$ cat src/rtl/mem_store_narrow.sv
// mem_store_narrow: MEM-stage store unit, narrows rt to byte/half/word lanes and writes data memory via req/ack
// Ports:
//   clk, rst_n            clock, asynchronous active-low reset
//   st_valid/st_ready     store handshake from EX/MEM (ready is combinational from state and mem_ack)
//   st_size/addr/data     00 byte, 01 half, 10 word, 11 illegal; byte address; rt value
//   mem_req/mem_ack       write request to data memory, accepted when both high
//   mem_addr/wdata/be     word address, lane-steered data, big-endian byte enables (be[3] = offset 0)
//   st_exc/st_exc_addr    one-cycle AdES pulse and faulting address
//   st_count              completed stores, wraps modulo 2^CNT_W
module mem_store_narrow #(
    parameter int CNT_W = 16
) (
    input  logic             clk,
    input  logic             rst_n,
    input  logic             st_valid,
    output logic             st_ready,
    input  logic [1:0]       st_size,
    input  logic [31:0]      st_addr,
    input  logic [31:0]      st_data,
    output logic             mem_req,
    input  logic             mem_ack,
    output logic [31:0]      mem_addr,
    output logic [31:0]      mem_wdata,
    output logic [3:0]       mem_be,
    output logic             st_exc,
    output logic [31:0]      st_exc_addr,
    output logic [CNT_W-1:0] st_count
);
    typedef enum logic {IDLE, REQ} state_t;
    state_t             state_q, state_d;
    logic [31:0]        mem_addr_q, mem_addr_d, mem_wdata_q, mem_wdata_d;
    logic [31:0]        st_exc_addr_q, st_exc_addr_d;
    logic [3:0]         mem_be_q, mem_be_d;
    logic               st_exc_q, st_exc_d;
    logic [CNT_W-1:0]   st_count_q, st_count_d;
    logic               accept, illegal, done;

    assign st_ready = (state_q == IDLE) | ((state_q == REQ) & mem_ack);
    assign accept   = st_valid & st_ready;
    assign done     = (state_q == REQ) & mem_ack;
    assign illegal  = (st_size == 2'b11) | ((st_size == 2'b01) & st_addr[0]) |
                      ((st_size == 2'b10) & (|st_addr[1:0]));

    // A new legal store overrides the completion of the old one, keeping mem_req high back to back.
    always_comb begin
        state_d       = done ? IDLE : state_q;
        mem_addr_d    = mem_addr_q;
        mem_wdata_d   = mem_wdata_q;
        mem_be_d      = mem_be_q;
        st_exc_d      = accept & illegal;
        st_exc_addr_d = (accept & illegal) ? st_addr : st_exc_addr_q;
        st_count_d    = st_count_q + CNT_W'(done);
        if (accept && !illegal) begin
            state_d     = REQ;
            mem_addr_d  = {st_addr[31:2], 2'b00};
            mem_wdata_d = (st_size == 2'b00) ? {4{st_data[7:0]}} :
                          (st_size == 2'b01) ? {2{st_data[15:0]}} : st_data;
            mem_be_d    = (st_size == 2'b00) ? (4'b1000 >> st_addr[1:0]) :
                          (st_size == 2'b01) ? (st_addr[1] ? 4'b0011 : 4'b1100) : 4'b1111;
        end
    end

    always_ff @(posedge clk or negedge rst_n) begin
        if (!rst_n) begin
            state_q       <= IDLE;
            mem_addr_q    <= '0;
            mem_wdata_q   <= '0;
            mem_be_q      <= '0;
            st_exc_q      <= 1'b0;
            st_exc_addr_q <= '0;
            st_count_q    <= '0;
        end else begin
            state_q       <= state_d;
            mem_addr_q    <= mem_addr_d;
            mem_wdata_q   <= mem_wdata_d;
            mem_be_q      <= mem_be_d;
            st_exc_q      <= st_exc_d;
            st_exc_addr_q <= st_exc_addr_d;
            st_count_q    <= st_count_d;
        end
    end

    assign mem_req     = (state_q == REQ);
    assign mem_addr    = mem_addr_q;
    assign mem_wdata   = mem_wdata_q;
    assign mem_be      = mem_be_q;
    assign st_exc      = st_exc_q;
    assign st_exc_addr = st_exc_addr_q;
    assign st_count    = st_count_q;
endmodule

$ cat config.mk
export PLATFORM = asap7
export DESIGN_NAME = mem_store_narrow
export DESIGN_NICKNAME = d
export VERILOG_FILES = /design/src/rtl/mem_store_narrow.sv
export SDC_FILE = /design/constraint.sdc
export NUM_CORES = 1
export LEC_CHECK = 0
export BUFFER_PORTS_ARGS = -buffer_cell BUFx2_ASAP7_75t_R
export CORE_MARGIN = 0.75
export CORE_UTILIZATION = 48
export CORNER = BC
export CTS_BUF_LIST = BUFx16f_ASAP7_75t_R
export DETAILED_ROUTE_END_ITERATION = 16
export PLACE_DENSITY = 0.78
export SYNTH_ARGS = -nofsm -noshare
export SYNTH_HDL_FRONTEND = slang
export SYNTH_SLANG_ARGS = --single-unit
$ cat constraint.sdc
# times in ps, capacitances in fF
create_clock -name clk -period 180 [get_ports clk]
set_clock_uncertainty 10 [all_clocks]
set_input_delay 9 -clock clk [delete_from_list [all_inputs] [get_ports clk]]
set_output_delay 9 -clock clk [all_outputs]
set_load 3 [all_outputs]
# Word level (Yosys, flattened, before mapping)
# Index checks and enable logic that the tools add are counted.
# totals
reg_bits	116
in_bits	70
elab_cells	33
# classes
n_addsub	1
n_eq_ne	3
shift	1
n_mux	7
bitwise_logic	9
n_reduce_logical	5
# ops
operator	count
two-way mux 32 bit	2
adder 16 x 1 -> 16 bit	1
two-way mux 4 bit	3
bitwise AND 1 bit	5
equality test 2 bit, second input constant	2
>> shifter 4 x 2 -> 4 bit, first input constant	1
OR 1 bit	3
equality test 2 x 1 -> 1 bit, second input constant	1
logical NOT 2 bit	1
two-way mux 1 bit	2
nonzero test 2 bit	1
OR reduction 2 bit	1
logical AND 1 bit	1
logical NOT 1 bit	1
NOT 1 bit	1

# Logic depth before layout (Yosys ltp)
# Gate-level depths: netlist of run 1.
# depth
word_depth	7
depth_mapped	6

# Worst setup path after synthesis of run 1
# Ideal clock, no wire load.
# synth_path
path_type	register -> register
from	register st_count_q[4], in the netlist st_count[4]
to	register st_count_q[13], in the netlist st_count[13]
setup_time_ps	15.4
arrival_ps	168.0
required_ps	154.6
path_slack_ps	-13.5
path_stages_with_launch	6
synth_period_minus_slack_ps	193.5
path_cell_list	DFFASRHQNx1 -> OR3x1 -> OR5x1 -> BUFx6f -> OR5x1 -> XNOR2x1
# synth_between
elab_chain_len	1
# synth_lines
element	line	source
start, declared	35	logic [CNT_W-1:0] st_count_q, st_count_d;
start signal, assigned	79	st_count_q <= st_count_d;
adder 16 x 1 -> 16 bit	52	st_count_d = st_count_q + CNT_W'(done);
named net st_count_d[13]	35	
# The timed path passes the listed nets, and every way through them passes these cells.
# A chain may end at the register's enable or synchronous reset.

# Final worst setup path of run 1
# layout_path
from	register state_q, in the netlist mem_req
to	register st_count_q[6], in the netlist st_count[6]
# layout_between
elab_chain_len	2
# layout_lines
element	line	source
start, declared	30	state_t state_q, state_d;
start signal, assigned	73	state_q <= state_d;
bitwise AND 1 bit	40	assign done = (state_q == REQ) & mem_ack;
adder 16 x 1 -> 16 bit	52	
named net st_count_d[6]	35	
# The timed path passes the listed nets, and every way through them passes these cells.

==> impl_results.md, run 1 <==
- Outcome: finished with violations
- Failing checks: negative setup slack
- Crit path launch type: flip-flop
- Final GP Congestion: 0.5596
- Slew Limit Fails: 0
- Maximum clock path buffer count: 2
- Top Layer Used: M5
- TritonCTS clock tree: done
- Cell Rows: 48
- M3 routed WL: 1086 µm
- Hold Crit Class: input port to flip-flop
- Crit path depth: 5
- Die ar.: 211.4 µm²
- First-pass GRT wire length: 3271 µm
- Worst vdd ir: 9.812 mV
- Syn Area/Cell: 0.1405 µm²
- Fmax: 5392 MHz
- M4 wire len: 295 µm
- Wl on M2: 668 µm
- PwrDens: 30590 mW/mm²
- Reg2Reg Setup Slack: -5 ps
- DR DRC count: 0
- FF-to-FF Start: mem_req
- Die Y: 14.54 µm
- Number of buffers and inverters on the critical path: 2
- Fraction of layout cells with a size suffix above 1: 51.43%
- Worst setup EP type: flip-flop
- Slew HR: 80.89%
- Ys Warns: 1
- Worst endpoint data arrival time: 205 ps
- DR vias: 7297
- CTS Buf Count: 17
- Setup TNS: -15.85 ps
- GRT Util Overall: 12.11%
- Average wire per standard cell: 1.795 µm
- Fin crit share: 103.0%
- Top cell by count, worst path: BUFx3
- Final std cells w/o fill: 1183
- I/O pins: 189
- RSZ-0062 raised after global routing: yes
- Endpoints failing hold: 0
- Clk slew on worst S/H paths: 8 ps
- RR Endpoint: st_count[6]
- R2R depth: 5
- Initial DRC Count: 207
- Sequential area share after synthesis: 53.89%
- Maximum Capacitance Violations: 0
- Final setup viols: 7
- Largest net degree at the start of global routing: 42
- CP Cell Sequence: BUFx3, OR5x2, BUFx3, NOR2x1, XNOR2x2
- Crit-path max cell delay: 45 ps
- Vias in the first global route: 6757
- Die width: 14.54 µm
- Starting density of the core: 48.38%
- Port-buffer cells: 186
- Crit path kind: flip-flop to flip-flop
- Fin crit period: 185.4 ps
- Filler cells: 728
- Hold path startpoint: st_addr[1]
- Lkg Pwr: 67.10 nW
- H-tree levels: 4
- CTS Root Cell: BUFx16f
- CP endpoint: st_count[6]
- Area of the core: 168.7 µm²
- Antenna Nets Post-Route: 0
- Drt total wl: 2123 µm
- Dpl cells: 980
- Clock sink count: 116
- First-pass DRT Iterations: 3
- Post-DR vias/cell: 6.168
- Worst-Skew Late Latency: 47 ps
- Area Growth Syn to Fin: 53.23%
- Antenna Cells: 0
- Worst-margin pin slew: 61.15 ps
- Pre-CTS setup slack: -1.210 ps
- Post-Syn Area: 81.60 µm²
- Detailed Place HPWL: 1353 µm
- Final nets: 1148
- Total gr overflow: 0
- Post-synthesis sequential element count: 116
- Slowest-stage cell, CP: DFFASRHQNx1
- Top delay family on crit path: simple AND/OR/NAND/NOR gates
- Critical Path RT: 199 ps
- Critical Path Source: mem_req
- Final setup margin: -5.445 ps
- CP max FO: 7
- Synthesized instance count: 581
- Distinct cells, synth: 29
==> repair_timing <==
action | 4_1_cts | 5_1_grt
endpoints found under the hold margin | 129 | 9
cloned | 1 | 5
pin swaps | 0 | 19
setup endpoints to repair | 7 | 54
gates resized for setup | 1 | 31
setup buffers | 0 | 6
hold buffers | 163 | 9
==> tightest hold or removal path: cells and delay by family <==
family	cells	cell delay, ps
AO/OA/AOI/OAI	1	13
buffers and inverters	3	44
==> cell usage in the layout (no fill, tap or decap), drive strengths merged <==
cell,instances
BUF,411
INV,142
DFFASRHQN,116
TIEHI,116
AO21,78
AND2,71
NAND2,26
OA21,20
OA211,16
AOI21,16
OR3,15
OR2,14
XNOR2,13
AO32,7
OR4,6
NOR2,5
OAI21,4
OR5,3
XOR2,2
TIELO,2
AND3,2
AO221,1
NAND3,1
==> cell families (layout without fill, tap and decap cells) <==
logic type | after synthesis | in the layout | share of synthesized area, %
XOR/XNOR | 15 | 15 | 3.019
flip-flops | 116 | 116 | 53.89
AO/OA/AOI/OAI | 142 | 142 | 17.19
buffers and inverters | 163 | 553 | 10.04
other | 2 | 118 | 0.1072
AND/OR/NAND/NOR | 143 | 143 | 15.76
==> per-stage QoR <==
| stage | util (%) | total power, W | area, µm² | hold WS, ps |
|---|---|---|---|---|
| 2_1_floorplan | - | 0.001947 | 86.93 | -17.90 |
| 3_3_place_gp | 62.02 | 0.002360 | 104.6 | 9.211 |
| 3_5_place_dp | 62.02 | 0.002369 | 104.6 | 10.44 |
| 4_1_cts | 72.73 | 0.003792 | 122.7 | 0.7634 |
| 5_1_grt | 74.14 | 0.003927 | 125.0 | 0.8789 |
| 6_report | 74.14 | 0.003825 | 125.0 | 0.4168 |
==> per-layer routing <==
layer  vias to the layer above  GRT usage, %
M7                           -             0
M6                           0             0
M5                           0         3.918
M4                         111         4.772
M3                         657         24.51
M2                        3863         26.36
M1                        2666             -
==> cell usage after synthesis <==
| library cell | instances | area, µm² |
|---|---|---|
| DFFASRHQNx1 | 116 | 43.97 |
| OR2x2 | 14 | 1.225 |
| OR3x4 | 2 | 0.2624 |
| AO21x1 | 78 | 6.823 |
| OR3x1 | 13 | 1.137 |
| NOR2x1 | 5 | 0.4374 |
| NAND2x1 | 26 | 2.274 |
| OR5x1 | 3 | 0.3499 |
| XNOR2x2 | 9 | 1.443 |
| BUFx6f | 1 | 0.1458 |
| XNOR2x1 | 4 | 0.6998 |
| AO32x1 | 7 | 0.8165 |
| AO221x1 | 1 | 0.1458 |
| AOI21x1 | 16 | 1.866 |
| OAI21x1 | 4 | 0.4666 |
| BUFx3 | 3 | 0.2624 |
| AND2x2 | 71 | 6.211 |
| XOR2x2 | 2 | 0.3208 |
| OR4x1 | 5 | 0.5103 |
| TIELOx1 | 1 | 0.04374 |
| INVx2 | 1 | 0.05832 |
| OA21x2 | 20 | 2.041 |
| INVx1 | 130 | 5.686 |
| NAND3x1 | 1 | 0.1604 |
| AND3x1 | 2 | 0.1750 |
| OA211x2 | 16 | 1.866 |
| OR4x2 | 1 | 0.1166 |
| TIEHIx1 | 1 | 0.04374 |
| BUFx2 | 28 | 2.041 |
==> area by class of cell <==
cell class	instances	area (µm²)	share of cell area (%)
sequential	116	43.97	35.17
inverter	131	5.774	4.618
clock inverter	11	0.6269	0.5014
tap	96	2.799	2.239
clock buffer	17	5.453	4.361
multi-input combinational	300	30.15	24.11
timing repair buffer	394	31.10	24.87
tie	118	5.161	4.128
==> registers in the layout, summed over array words and instances, names as in the netlist <==
name         flops
mem_be           4
mem_wdata       32
st_count        16
mem_addr        30
mem_req          1
st_exc           1
st_exc_addr     32
==> power breakdown <==
part / internal, W / leakage, nW / switching (W)
registers: 0.00111 / 13.6 / 0.0000951
clock network: 0.000878 / 5.89 / 0.000456
logic: 0.000627 / 47.7 / 0.000657
==> worst min path at each step <==
| stage | slack [ps] | to | cells after the start |
|---|---|---|---|
| after floorplan | -18 | mem_addr[10] | 0 |
| after detailed placement | 10 | mem_wdata[16] | 1 |
| after global routing | 0.9 | st_exc_addr[1] | 4 |
| after global placement | 9 | mem_wdata[16] | 1 |
| after CTS | 0.8 | st_exc_addr[29] | 5 |
| final | 0.4 | st_exc_addr[1] | 4 |
Note: power is estimated with default switching activity, not from simulation.
==> inputs of run 2 (changes only) <==
--- a/config.mk
+++ b/config.mk
@@ -6,6 +6,7 @@
 export NUM_CORES = 1
 export LEC_CHECK = 0
 export BUFFER_PORTS_ARGS = -buffer_cell BUFx2_ASAP7_75t_R
+export CORE_ASPECT_RATIO = 0.6
 export CORE_MARGIN = 0.75
 export CORE_UTILIZATION = 48
 export CORNER = BC
==> impl_results.md, run 2 (synthesis results as in run 1) <==
- Average wire per standard cell: 1.825 µm (+1.7%)
- Die width: 18.33 µm (+26%)
- CTS Root Cell: BUFx16f
- Final setup margin: -8.582 ps (-3.138 ps)
- Failing checks: negative setup slack
- Fin crit period: 188.6 ps (+3.138 ps)
- Pwr Total: 0.003915 W (+2.3%)
- Critical Path RT: 203 ps (+3 ps)
- Vias in the first global route: 6965 (+3.1%)
- Maximum clock path buffer count: 2 (unchanged)
- RSZ-0062 raised after global routing: yes
- First-pass GRT wire length: 3383 µm (+3.4%)
- Hold Crit Class: input port to flip-flop
- Maximum Capacitance Violations: 0 (unchanged)
- Filler cells: 808 (+11%)
- Starting density of the core: 48.64% (+0.26 points)
- Clock sink count: 116 (unchanged)
- Area occupied by multi-input gates: 30.11 µm² (-0.14%)
- Drt total wl: 2161 µm (+1.8%)
- Total gr overflow: 0 (unchanged)
- Clk slew on worst S/H paths: 9 ps (about the same)
- Lkg Pwr: 68.22 nW (+1.7%)
- I/O pins: 189 (unchanged)
- CTS Buf Count: 17 (unchanged)
- Slowest-stage cell, CP: DFFASRHQNx1
- Worst vdd ir: 13.06 mV (+33%)
- Fin crit share: 104.8% (+1.7 points)
- Port-buffer cells: 186 (unchanged)
- Most frequent cells in the layout: 353 x BUFx2, 130 x INVx1, 116 x DFFASRHQNx1, 116 x TIEHIx1, 78 x AO21x1
- Slew HR: 76.95% (-3.9 points)
- Die ar.: 212.6 µm² (+0.61%)
- Endpoints failing hold: 0 (unchanged)
- Worst endpoint data arrival time: 211 ps (+7 ps)
- PwrDens: 31100 mW/mm² (+1.6%)
- Pre-CTS setup slack: -7.390 ps (-6.180 ps)
- GRT Util Overall: 12.45% (+0.34 points)
- Cell Rows: 37 (-23%)
- Fmax: 5303 MHz (-1.7%)
- Worst hold margin: 1.674 ps (+1.258 ps)
- Worst setup EP type: flip-flop
- CP Cell Sequence: OR3x1, OR5x2, OR5x1, XNOR2x1
- Area Growth Syn to Fin: 54.28%
- TritonCTS clock tree: done
- Worst-Skew Late Latency: 50 ps (+4 ps)
- Antenna Nets Post-Route: 0 (unchanged)
- Crit path launch type: flip-flop
- Fraction of layout cells with a size suffix above 1: 52.79% (+1.4 points)
- DR vias: 7309 (+0.16%)
- Final Core Density: 75.04% (+0.91 points)
- Final setup viols: 34 (+27)
- CP max FO: 8 (+1)
- Detailed Place HPWL: 1391 µm (+2.8%)
- H-tree levels: 4 (unchanged)
- DR DRC count: 0 (unchanged)
- Register area: 43.97 µm² (unchanged)
- First-pass DRT Iterations: 3 (unchanged)
- Slew Limit Fails: 0 (unchanged)
- Worst-margin pin slew: 73.77 ps (+12.62 ps)
- Final GP Congestion: 0.5534 (-1.1%)
- Top delay family on crit path: simple AND/OR/NAND/NOR gates
- Commonest non-fill, non-tap cell in the layout: BUFx2
- Number of buffers and inverters on the critical path: 0 (-2)
- Final nets: 1167 (+1.7%)
- Die Y: 11.60 µm (-20%)
- Crit-path max cell delay: 44 ps (about the same)
- Largest net degree at the start of global routing: 47 (+12%)
- Post-DR vias/cell: 6.173 (about the same)
- Outcome: finished with violations
- Crit path kind: flip-flop to flip-flop
- Setup TNS: -134.0 ps (-118.2 ps)
- Area of the core: 167.8 µm² (-0.53%)
- Antenna Cells: 0 (unchanged)
- Initial DRC Count: 127 (-39%)
[run 2: worst min-delay path, delay by kind of cell]
kind | cells | cell delay, ps
AOI/OAI and AO/OA | 1 | 14
buffers and inverters | 4 | 47
[run 2: report_power, final]
part | total, W | switching (W) | leakage [nW] | internal, W
logic | 0.00130 | 0.000661 | 48.4 | 0.000636
registers | 0.00121 | 0.0000950 | 13.6 | 0.00111
clock network | 0.00141 | 0.000512 | 6.29 | 0.000900
[run 2: stage by stage]
stage	cell area, µm²	cells
finish	125.9	1184
global route	125.9	1184
CTS	124.3	1175
detailed placement	104.7	967
global placement	104.7	967
floorplan	86.93	697
[run 2: final cells by class]
| type | instances | share of cell area, % |
|---|---|---|
| Clock inverter | 15 | 0.8801 |
| Sequential cell | 116 | 34.93 |
| Tie cell | 118 | 4.100 |
| Clock buffer | 17 | 4.331 |
| Timing Repair Buffer | 411 | 25.56 |
| Tap cell | 74 | 1.714 |
| Inverter | 131 | 4.574 |
| Multi-Input combinational cell | 302 | 23.91 |
[run 2: worst paths after layout]
path / start / end / slack (ps) / cells after the start
min in group asynchronous: rst_n / mem_addr[25] / 9 / 5
worst max register to register: st_count[4] / st_count[13] / -9 / 4
worst min register to register: mem_wdata[17] / mem_wdata[17] / 30 / 1
worst min-delay path: st_addr[28] / st_exc_addr[28] / 2 / 5
worst max-delay path: st_count[4] / st_count[13] / -9 / 4
max in group asynchronous: rst_n / mem_be[2] / 120 / 5
[run 2: metal layers]
layer / wire, µm / vias to the layer above / share of wire, % / GRT usage, %
M1: - / 2713 / - / -
M2: 771 / 3878 / 36 / 27.58
M3: 1012 / 608 / 47 / 24.80
M4: 294 / 110 / 14 / 5.168
M5: 83 / 0 / 3.8 / 3.883
M6: 0 / 0 / 0 / 0
M7: 0 / - / 0 / 0
[run 2: repair_timing]
action                     4_1_cts  5_1_grt
setup endpoints to repair      101       79
setup buffers                    6        5
hold endpoints to repair       124        0
hold buffers                   169        0
pin swaps                        5       23
gates resized for setup          3       22
cloned                           1        4
==> inputs of run 3 (changes only) <==
--- a/config.mk
+++ b/config.mk
@@ -5,14 +5,15 @@
 export SDC_FILE = /design/constraint.sdc
 export NUM_CORES = 1
 export LEC_CHECK = 0
+export ABC_AREA = 1
 export BUFFER_PORTS_ARGS = -buffer_cell BUFx2_ASAP7_75t_R
 export CORE_ASPECT_RATIO = 0.6
 export CORE_MARGIN = 0.75
-export CORE_UTILIZATION = 48
+export CORE_UTILIZATION = 45
 export CORNER = BC
 export CTS_BUF_LIST = BUFx16f_ASAP7_75t_R
 export DETAILED_ROUTE_END_ITERATION = 16
-export PLACE_DENSITY = 0.78
+export PLACE_DENSITY = 0.74
 export SYNTH_ARGS = -nofsm -noshare
 export SYNTH_HDL_FRONTEND = slang
 export SYNTH_SLANG_ARGS = --single-unit
==> impl_results.md, run 3 <==
- Pint: 0.002558 W (-3.3%)
- Hold Crit Class: input port to flip-flop
- Worst setup EP type: flip-flop
- Sequential share of power: 31.3% (+0.5 points)
- Syn Area/Cell: 0.1410 µm² (+0.40%)
- Synthesized instance count: 615 (+5.9%)
- Final GP Congestion: 0.5457 (-1.4%)
- Antenna Nets Post-Route: 0 (unchanged)
- Post-synth top cells: 139 x INVx1, 116 x DFFASRHQNx1, 96 x OAI21x1
- Antenna Cells: 0 (unchanged)
- CP Cell Sequence: INVx3, NAND2x2, NAND2x2, BUFx3, BUFx10, OAI21x1, OAI21x1
- Lkg Pwr: 64.72 nW (-5.1%)
- CP max FO: 28 (+20)
- Crit path depth: 7 (+3)
- Port-buffer cells: 186 (unchanged)
- Dominant synthesized flop cell: DFFASRHQNx1
- Final setup margin: -4.959 ps (+3.623 ps)
- Worst hold margin: 2.435 ps (+0.7610 ps)
- Register area: 43.97 µm² (unchanged)
- Synth area leader: DFFASRHQNx1
- PwrDens: 30280 mW/mm² (-2.6%)
- Dpl cells: 997 (+3.1%)
- H-tree levels: 4 (unchanged)
- Average wire per standard cell: 1.741 µm (-4.6%)
- Final std cells w/o fill: 1219 (+3.0%)
- Crit-path max cell delay: 44 ps (about the same)
- Die ar.: 238.0 µm² (+12%)
- Synth top area cells: DFFASRHQNx1 51%, OAI21x1 13%, NAND2x1 7.5%
- Reg2Reg Setup Slack: -5 ps (+4 ps)
- Crit path launch type: flip-flop
- Synth top area share: 50.71% (-3.2 points)
- Area occupied by multi-input gates: 34.10 µm² (+13%)
- Drt total wl: 2122 µm (-1.8%)
- GRT Util Overall: 11.05% (-1.4 points)
- Combinational share of power: 32.9% (-0.2 points)
- Area Growth Syn to Fin: 50.08%
- Post-synth ARST share: 100.0% (unchanged)
- Ys Warns: 1 (unchanged)
- Slew Limit Fails: 0 (unchanged)
- Sw Share: 35.11% (+2.7 points)
- Cell Rows: 39 (+5.4%)
- Pwr Total: 0.003942 W (+0.69%)
- Vias in the first global route: 7025 (+0.86%)
- Commonest non-fill, non-tap cell in the layout: BUFx2
- Fmax: 5407 MHz (+2.0%)
- Post-Syn Area: 86.72 µm² (+6.3%)
- R2R depth: 7 (+3)
- CTS Buf Count: 17 (unchanged)
- Die Y: 12.25 µm (+5.6%)
- Outcome: finished with violations
- CTS Root Cell: BUFx16f
- Initial DRC Count: 190 (+50%)
- Post-DR vias/cell: 5.920 (-4.1%)
- Fin crit share: 102.8% (-2.0 points)
- Maximum Capacitance Violations: 0 (unchanged)
- Clk network pwr share: 35.8% (-0.3 points)
- Final setup viols: 18 (-47%)
- Detailed Place HPWL: 1435 µm (+3.1%)
- Area of the core: 188.2 µm² (+12%)
- Clk slew on worst S/H paths: 9 ps (about the same)
- Crit path kind: flip-flop to flip-flop
- Top delay family on crit path: flip-flops
- First-pass GRT wire length: 3377 µm (-0.18%)
- Worst-margin pin slew: 74.69 ps (+0.9229 ps)
- Sequential area share after synthesis: 50.71% (-3.2 points)
- Post-synthesis sequential element count: 116 (unchanged)
- Psw: 0.001384 W (+9.1%)
- Worst endpoint data arrival time: 213 ps (about the same)
- Starting density of the core: 46.08% (-2.6 points)
- Total gr overflow: 0 (unchanged)
- Die width: 19.42 µm (+5.9%)
- Fin crit period: 185.0 ps (-3.623 ps)
- Maximum clock path buffer count: 2 (unchanged)
- Worst vdd ir: 12.98 mV (-0.59%)
- RSZ-0062 raised after global routing: yes
- Fraction of layout cells with a size suffix above 1: 42.77% (-10 points)
- Finished Cell Area: 130.2 µm² (+3.4%)
- Critical Path RT: 208 ps (+5 ps)
- Pre-CTS setup slack: -1.397 ps (+5.993 ps)
- First-pass DRT Iterations: 4 (+1)
- Worst Hold Depth: 5 (unchanged)
- I/O pins: 189 (unchanged)
- Slew HR: 76.66% (-0.29 points)
- Distinct cells, synth: 25 (-14%)
- Slowest-stage cell, CP: DFFASRHQNx1
- Final nets: 1198 (+2.7%)
- Most frequent cells in the layout: 368 x BUFx2, 140 x INVx1, 116 x DFFASRHQNx1, 116 x TIEHIx1, 96 x OAI21x1
- Placed Instance Area: 108.1 µm² (+3.3%)
- Endpoints failing hold: 0 (unchanged)
- Most common cell in the synthesized netlist: INVx1
- TritonCTS clock tree: done
- Worst-Skew Late Latency: 47 ps (-4 ps)
- Largest net degree at the start of global routing: 29 (-38%)
- DR DRC count: 0 (unchanged)
- Failing checks: negative setup slack
- DR vias: 7216 (-1.3%)
- Filler cells: 940 (+16%)
- Number of buffers and inverters on the critical path: 3 (+3)
- Clock sink count: 116 (unchanged)
==> run 3: final timing paths <==
check,startpoint,end
setup / recovery,mem_req,mem_wdata[10]
hold / removal,st_data[7],mem_wdata[23]
setup reg to reg,mem_req,mem_wdata[10]
hold reg to reg,mem_wdata[3],mem_wdata[3]
max in group asynchronous,rst_n,mem_addr[30]
min in group asynchronous,rst_n,st_count[10]
==> run 3: through the flow <==
| step | utilization, % | setup TNS [ps] |
|---|---|---|
| 2_1_floorplan | - | -80.67 |
| 3_3_place_gp | 57.46 | 0 |
| 3_5_place_dp | 57.46 | -7.107 |
| 4_1_cts | 68.39 | 0 |
| 5_1_grt | 69.15 | -66.89 |
| 6_report | 69.15 | -58.51 |
==> run 3: what timing repair did <==
| action | CTS | global route |
|---|---|---|
| hold buffers | 182 | 0 |
| setup buffers | 2 | 2 |
| setup endpoints to repair | 49 | 62 |
| pin swaps | 1 | 9 |
| gates resized for setup | 6 | 23 |
| cloned | 3 | 1 |
| endpoints found under the hold margin | 120 | 0 |
==> run 3: cell families after synthesis <==
family,count (synthesis),share of synthesized area (%)
XOR/XNOR,12,2.219
AO/OA/AOI/OAI,154,19.15
buffers and inverters,171,10.69
AND/OR/NAND/NOR,160,17.13
other,2,0.1009
flip-flops,116,50.71
==> run 3: layer usage <==
| metal | part of all wire, % | vias to the layer above | global-route usage (%) | wire length, µm |
|---|---|---|---|---|
| M2 | 37 | 3850 | 25.52 | 787 |
| M6 | 0 | 0 | 0 | 0 |
| M4 | 11 | 116 | 3.806 | 234 |
| M7 | 0 | - | 0 | 0 |
| M5 | 4.0 | 0 | 3.117 | 85 |
| M1 | - | 2760 | - | - |
| M3 | 48 | 490 | 21.81 | 1014 |
==> run 3: area by class of cell <==
class,instances,area share [%]
repair buffers,408,24.49
clock buffers,17,4.190
multi-input cells,326,26.20
inverters,141,4.772
flip-flops and latches,116,33.79
tie cells,118,3.965
well taps,78,1.748
clock inverters,15,0.8513
==> run 3: worst reg2reg max path: stages (launching register included) <==
cell,delay (ps)
DFFASRHQNx1,44
INVx3,8
NAND2x2,13
NAND2x2,12
BUFx3,16
BUFx10,19
OAI21x1,44
OAI21x1,11
==> run 3: power by group through the flow <==
| stage | registers [W] | logic, W | clock network (W) |
|---|---|---|---|
| 6_report | 0.00123 | 0.00130 | 0.00141 |
| 3_3_place_gp | 0.00124 | 0.00116 | 0 |
| 3_5_place_dp | 0.00124 | 0.00118 | 0 |
| 4_1_cts | 0.00123 | 0.00128 | 0.00142 |
| 5_1_grt | 0.00124 | 0.00136 | 0.00145 |
| 2_1_floorplan | 0.00123 | 0.000771 | 0 |
